File: config.mk
export PLATFORM = asap7
export DESIGN_NAME = axicb_decerr_slv
export DESIGN_NICKNAME = d
export VERILOG_FILES = /design/src/rtl/axicb_decerr_slv.sv
export SDC_FILE = /design/constraint.sdc
export NUM_CORES = 1
export LEC_CHECK = 0
export BUFFER_PORTS_ARGS = -buffer_cell BUFx4_ASAP7_75t_R
export CORE_UTILIZATION = 30
export CORNER = WC
export CTS_CLUSTER_DIAMETER = 25
export CTS_CLUSTER_SIZE = 16
export DETAILED_ROUTE_END_ITERATION = 10
export GPL_TIMING_DRIVEN = 1
export PLACE_DENSITY = 0.61
export SYNTH_ARGS = -nofsm -noshare
export SYNTH_HDL_FRONTEND = slang
export SYNTH_SLANG_ARGS = --single-unit
File: constraint.sdc
# times in ps, capacitances in fF
create_clock -name aclk -period 1100 [get_ports aclk]
set_input_delay 55 -clock aclk [delete_from_list [all_inputs] [get_ports aclk]]
set_output_delay 55 -clock aclk [all_outputs]
set_load 3 [all_outputs]
File: src/rtl/axicb_decerr_slv.sv
// Decode-error responder for the crossbar: swallows misrouted AXI4 requests and
// answers each one with a DECERR completion carrying its ID, in arrival order per direction.

module axicb_decerr_fifo #(
    parameter int WIDTH = 8,
    parameter int DEPTH = 4
) (
    input  logic             aclk,
    input  logic             arst,
    input  logic             push,
    input  logic [WIDTH-1:0] din,
    input  logic             pop,
    output logic [WIDTH-1:0] dout,
    output logic             full,
    output logic             empty
);
    localparam int PTR_W = $clog2(DEPTH);
    localparam logic [PTR_W:0] PTR_ONE = 1;

    logic [PTR_W:0]   wr_ptr;
    logic [PTR_W:0]   rd_ptr;
    logic [WIDTH-1:0] mem [DEPTH];

    // The extra pointer MSB tells full from empty when the indices coincide.
    always_ff @(posedge aclk or posedge arst) begin
        if (arst) begin
            wr_ptr <= '0;
            rd_ptr <= '0;
        end else begin
            if (push) wr_ptr <= wr_ptr + PTR_ONE;
            if (pop)  rd_ptr <= rd_ptr + PTR_ONE;
        end
    end

    always_ff @(posedge aclk) begin
        if (push) mem[wr_ptr[PTR_W-1:0]] <= din;
    end

    assign dout  = mem[rd_ptr[PTR_W-1:0]];
    assign empty = (wr_ptr == rd_ptr);
    assign full  = (wr_ptr[PTR_W] != rd_ptr[PTR_W]) &&
                   (wr_ptr[PTR_W-1:0] == rd_ptr[PTR_W-1:0]);
endmodule

module axicb_decerr_slv #(
    parameter int AXI_ID_W   = 8,
    parameter int AXI_DATA_W = 32,
    parameter int OSTD_NUM   = 4
) (
    input  logic                  aclk,
    input  logic                  arst,
    input  logic                  awvalid,
    output logic                  awready,
    input  logic [AXI_ID_W-1:0]   awid,
    input  logic                  wvalid,
    output logic                  wready,
    input  logic                  wlast,
    output logic                  bvalid,
    input  logic                  bready,
    output logic [AXI_ID_W-1:0]   bid,
    output logic [1:0]            bresp,
    input  logic                  arvalid,
    output logic                  arready,
    input  logic [AXI_ID_W-1:0]   arid,
    input  logic [7:0]            arlen,
    output logic                  rvalid,
    input  logic                  rready,
    output logic [AXI_ID_W-1:0]   rid,
    output logic [AXI_DATA_W-1:0] rdata,
    output logic [1:0]            rresp,
    output logic                  rlast
);
    typedef enum logic [1:0] {W_IDLE, W_DATA, W_RESP} w_state_t;
    typedef enum logic       {R_IDLE, R_DATA} r_state_t;

    w_state_t w_state, w_next;
    r_state_t r_state, r_next;

    logic                  aw_push, aw_pop, aw_full, aw_empty;
    logic [AXI_ID_W-1:0]   aw_head;
    logic                  ar_push, ar_pop, ar_full, ar_empty;
    logic [AXI_ID_W+7:0]   ar_head;
    logic [7:0]            head_len;
    logic [AXI_ID_W-1:0]   head_id;
    logic [7:0]            cnt;

    assign awready = !aw_full;
    assign arready = !ar_full;
    assign aw_push = awvalid && awready;
    assign ar_push = arvalid && arready;
    assign head_len = ar_head[AXI_ID_W +: 8];
    assign head_id  = ar_head[AXI_ID_W-1:0];
    assign bresp = 2'b11;
    assign rresp = 2'b11;
    assign rdata = '0;

    axicb_decerr_fifo #(.WIDTH(AXI_ID_W), .DEPTH(OSTD_NUM)) u_aw_fifo (
        .aclk(aclk), .arst(arst), .push(aw_push), .din(awid),
        .pop(aw_pop), .dout(aw_head), .full(aw_full), .empty(aw_empty)
    );

    axicb_decerr_fifo #(.WIDTH(AXI_ID_W + 8), .DEPTH(OSTD_NUM)) u_ar_fifo (
        .aclk(aclk), .arst(arst), .push(ar_push), .din({arlen, arid}),
        .pop(ar_pop), .dout(ar_head), .full(ar_full), .empty(ar_empty)
    );

    // Write path: W data is only taken once its AW sits at the FIFO head.
    always_ff @(posedge aclk or posedge arst) begin
        if (arst) w_state <= W_IDLE;
        else      w_state <= w_next;
    end

    always_comb begin
        w_next = w_state;
        case (w_state)
            W_IDLE:  if (!aw_empty)       w_next = W_DATA;
            W_DATA:  if (wvalid && wlast) w_next = W_RESP;
            W_RESP:  if (bready)          w_next = W_IDLE;
            default:                      w_next = W_IDLE;
        endcase
    end

    always_comb begin
        wready = 1'b0;
        bvalid = 1'b0;
        bid    = '0;
        aw_pop = 1'b0;
        case (w_state)
            W_DATA: wready = 1'b1;
            W_RESP: begin
                bvalid = 1'b1;
                bid    = aw_head;
                aw_pop = bready;
            end
            default: ;
        endcase
    end

    // Read path: one burst at a time, the head entry is retired on its last beat.
    always_ff @(posedge aclk or posedge arst) begin
        if (arst) r_state <= R_IDLE;
        else      r_state <= r_next;
    end

    always_comb begin
        r_next = r_state;
        case (r_state)
            R_IDLE:  if (!ar_empty)                 r_next = R_DATA;
            R_DATA:  if (rvalid && rready && rlast) r_next = R_IDLE;
            default:                                r_next = R_IDLE;
        endcase
    end

    always_comb begin
        rvalid = 1'b0;
        rid    = '0;
        rlast  = 1'b0;
        ar_pop = 1'b0;
        if (r_state == R_DATA) begin
            rvalid = 1'b1;
            rid    = head_id;
            rlast  = (cnt == head_len);
            ar_pop = rready && rlast;
        end
    end

    always_ff @(posedge aclk or posedge arst) begin
        if (arst)
            cnt <= '0;
        else if (r_state == R_IDLE && !ar_empty)
            cnt <= '0;
        else if (rvalid && rready && !rlast)
            cnt <= cnt + 8'd1;
    end
endmodule
==> impl_metrics.py <==
metrics = {
    "finish": {
        "nets": 819,
        "area.growth.synth_to_final_pct": 18.1,
        "drive_above_1_share": 0.311,
        "antennaDiodeCount": 0,
        "fill_cells": 1367,
    },
    "power": {
        "power.internal_mw": 0.438,
        "p_leak_nw": 1130,
        "switching_power_mw": 0.218,
        "clock_power_share": 0.208,
        "peakVddDrop_v": 0.00169,
        "swShare": 0.332,
        "p_per_area_nw_per_um2": 6370,
        "p_comb_frac": 0.435,
        "power_frac_seq": 0.357,
    },
    "global_routing": {
        "grt_pass1_wl_um": 2480,
        "grt_util_all_layers": 0.0532,
        "overflow": 0,
        "grt_max_degree": 68,
        "first_global_vias": 5163,
    },
    "synthesis": {
        "synthDistinctLibCells": 29,
        "syn_avg_cell_area_um2": 0.127,
        "synth-seq-area-share": 0.420,
        "syn_area_um2": 87.3,
        "ys_warn_count": 1,
        "synth_top_area_frac": 0.320,
        "yosys.area.top_type": "DFFHQNx1",
        "synthArstFlopShare": 0.193,
        "synth_flop_cell": "DFFHQNx1",
        "synth_seq_cells": 119,
        "post_synth_inst_count": 688,
        "synth.area.top_cells": "DFFHQNx1, AO21x1, DFFASRHQNx1",
    },
    "clocking": {
        "clk_pin_slew_ps": 24,
        "postCtsSetupBuffers": 0,
        "numCtsBuffers": 17,
        "cts_sinks": 119,
        "cts_max_level": 4,
        "clock_path_buffers": 2,
        "cts_tree": "built",
        "insertion_delay_ps": 124,
        "root_buffer": "BUFx4",
    },
    "detailed_routing": {
        "vias_per_cell": 6.09,
        "wl_m2_um": 693,
        "drt_iter0_drc": 92,
        "wl_um": 1560,
        "route.m3.wl_um": 722,
        "vias": 5626,
        "drcViolationCount": 0,
        "ant_nets": 0,
        "first_pass_iters": 2,
        "wire_per_inst_um": 1.69,
        "dr_wl_m4_um": 106,
    },
    "floorplanning": {
        "die-area_um2": 363,
        "rows": 62,
        "core_area_um2": 285,
        "die_w_um": 19.1,
        "ios": 90,
        "dieHeight_um": 19.1,
        "start_util": 0.307,
    },
    "sta": {
        "period_share": 0.644,
        "rsz0062_at_grt": "no",
        "hold_viol": 0,
        "clock_skew_ps": 8.78,
        "fin_tns_setup_ps": 0,
        "tightest_slew_ps": 242,
        "slew_viol_final": 0,
        "timing.fmax_mhz": 1410,
        "fin_crit_ps": 708,
        "setup_ws_ps": 392,
        "setup_viol": 0,
        "slew_headroom": 0.242,
    },
    "placement": {
        "place_ws_ps": 416,
        "place_hpwl_um": 1040,
        "place_congestion": 0.513,
        "portBuffers": 53,
    },
    "setup_path": {
        "arrival_ps": 653,
        "critical_path_required_ps": 1045,
        "crit_type": "flip-flop to output port",
        "cp-end-kind": "output port",
        "startpoint_type": "flip-flop",
        "path_max_fanout": 16,
    },
    "hold_path": {
        "hold_path.class": "primary input to flip-flop",
    },
    "flow_run": {
        "max_cap_viol_count": 0,
    },
    "outcome": {
        "status": "finished, final reports clean",
    },
}
final timing paths:
kind,slack (ps),from,depth (start not counted),endpoint
min reg2reg,93,r_state$_DFF_PP0_,1,r_state$_DFF_PP0_
min in group asynchronous,9,arst,3,cnt[6]$_DFFE_PP0P_
max,392,u_ar_fifo.rd_ptr[0]$_DFFE_PP0P_,7,rlast
max in group asynchronous,1042,arst,3,u_ar_fifo.wr_ptr[1]$_DFFE_PP0P_
max reg2reg,411,u_ar_fifo.rd_ptr[1]$_DFFE_PP0P_,9,u_ar_fifo.mem[0][6]$_DFFE_PP_
min,5,arlen[7],3,u_ar_fifo.mem[0][15]$_DFFE_PP_
critical path, cell delays in order, from the launching register on:
cell and delay, ps:
DFFASRHQNx1 141, INVx2 71, OA211x2 88, OR3x1 56
AOI211x1 26, AND4x1 64, AND2x2 40, BUFx4 40
sequential cells by signal, indices dropped and copies added (netlist names):
register,count
u_ar_fifo.mem,64
u_aw_fifo.mem,32
cnt,8
u_ar_fifo.rd_ptr,3
u_ar_fifo.wr_ptr,3
u_aw_fifo.rd_ptr,3
u_aw_fifo.wr_ptr,3
w_state,2
r_state,1
metrics by stage:
stage | area (um2) | hold WS (ps) | power [mW] | utilization | cells
after global routing | 103 | 0.159 | 0.684 | 0.362 | 924
after detailed placement | 93.4 | 94.6 | 0.523 | 0.328 | 850
after floorplan | 89.8 | 67.7 | 0.488 | - | 745
final | 103 | 5.26 | 0.658 | 0.362 | 924
after CTS | 102 | 1.52 | 0.661 | 0.358 | 909
after global placement | 93.4 | 95.0 | 0.522 | 0.328 | 850
cell usage in the layout, fill, tap and decap left out, types with 23 or more instances in the layout:
cell         instances
AO21x1             103
NOR2x1              96
DFFHQNx1            96
INVx1               67
NAND2x1             54
BUFx4               54
OA211x2             50
BUFx2               49
TIELOx1             32
TIEHIx1             27
OA21x2              26
DFFASRHQNx1         23
logic make-up (layout without fill, tap and decap cells):
kind of cell / count (synthesis) / count (layout) / share of synthesized area
AOI/OAI and AO/OA: 198 / 198 / 0.235
other: 2 / 59 / 0.00100
and+or+nand+nor: 204 / 204 / 0.209
DFF: 119 / 119 / 0.420
buffers and inverters: 148 / 203 / 0.104
xor gates and xnor gates: 17 / 17 / 0.0312
synth_stat cells, types with 4 or more instances:
cell type / count
AO21x1: 103
DFFHQNx1: 96
NOR2x1: 96
BUFx2: 68
INVx1: 67
NAND2x1: 54
OA211x2: 50
OA21x2: 26
DFFASRHQNx1: 23
AND3x1: 17
XNOR2x2: 14
AND2x2: 12
BUFx3: 11
OR3x1: 11
OAI21x1: 6
AOI211x1: 5
AO211x2: 4
NOR3x1: 4
OR2x2: 4
per-layer routing:
layer	vias to the layer above	part of all wire	GRT usage
M6	0	0	0
M5	0	0.026	0.0133
M1	2371	-	-
M7	-	0	0
M4	53	0.068	0.0241
M3	208	0.46	0.101
M2	2994	0.44	0.122
layout make-up:
type | count | area (um2) | share of cell area
Clock buffer | 25 | 5.76 | 0.0558
Clock inverter | 7 | 0.919 | 0.00890
Tap cell | 124 | 3.62 | 0.0350
Sequential cell | 119 | 36.7 | 0.356
Tie cell | 59 | 2.58 | 0.0250
Inverter | 68 | 2.99 | 0.0290
Multi-Input combinational cell | 419 | 41.5 | 0.402
Timing Repair Buffer | 103 | 9.10 | 0.0882
power by group through the flow:
stage          logic, mW  clock network, mW  registers (mW)
2_1_floorplan      0.256                  0           0.232
3_3_place_gp       0.283                  0           0.239
3_5_place_dp       0.285                  0           0.238
4_1_cts            0.288              0.139           0.235
5_1_grt            0.303              0.142           0.239
6_report           0.286              0.137           0.235
repair_timing:
item / in CTS / in global routing
gates resized for setup: 0 / 0
hold buffers: 27 / 15
hold endpoints to repair: 97 / 41
Note: power is estimated with default switching activity, not from simulation.
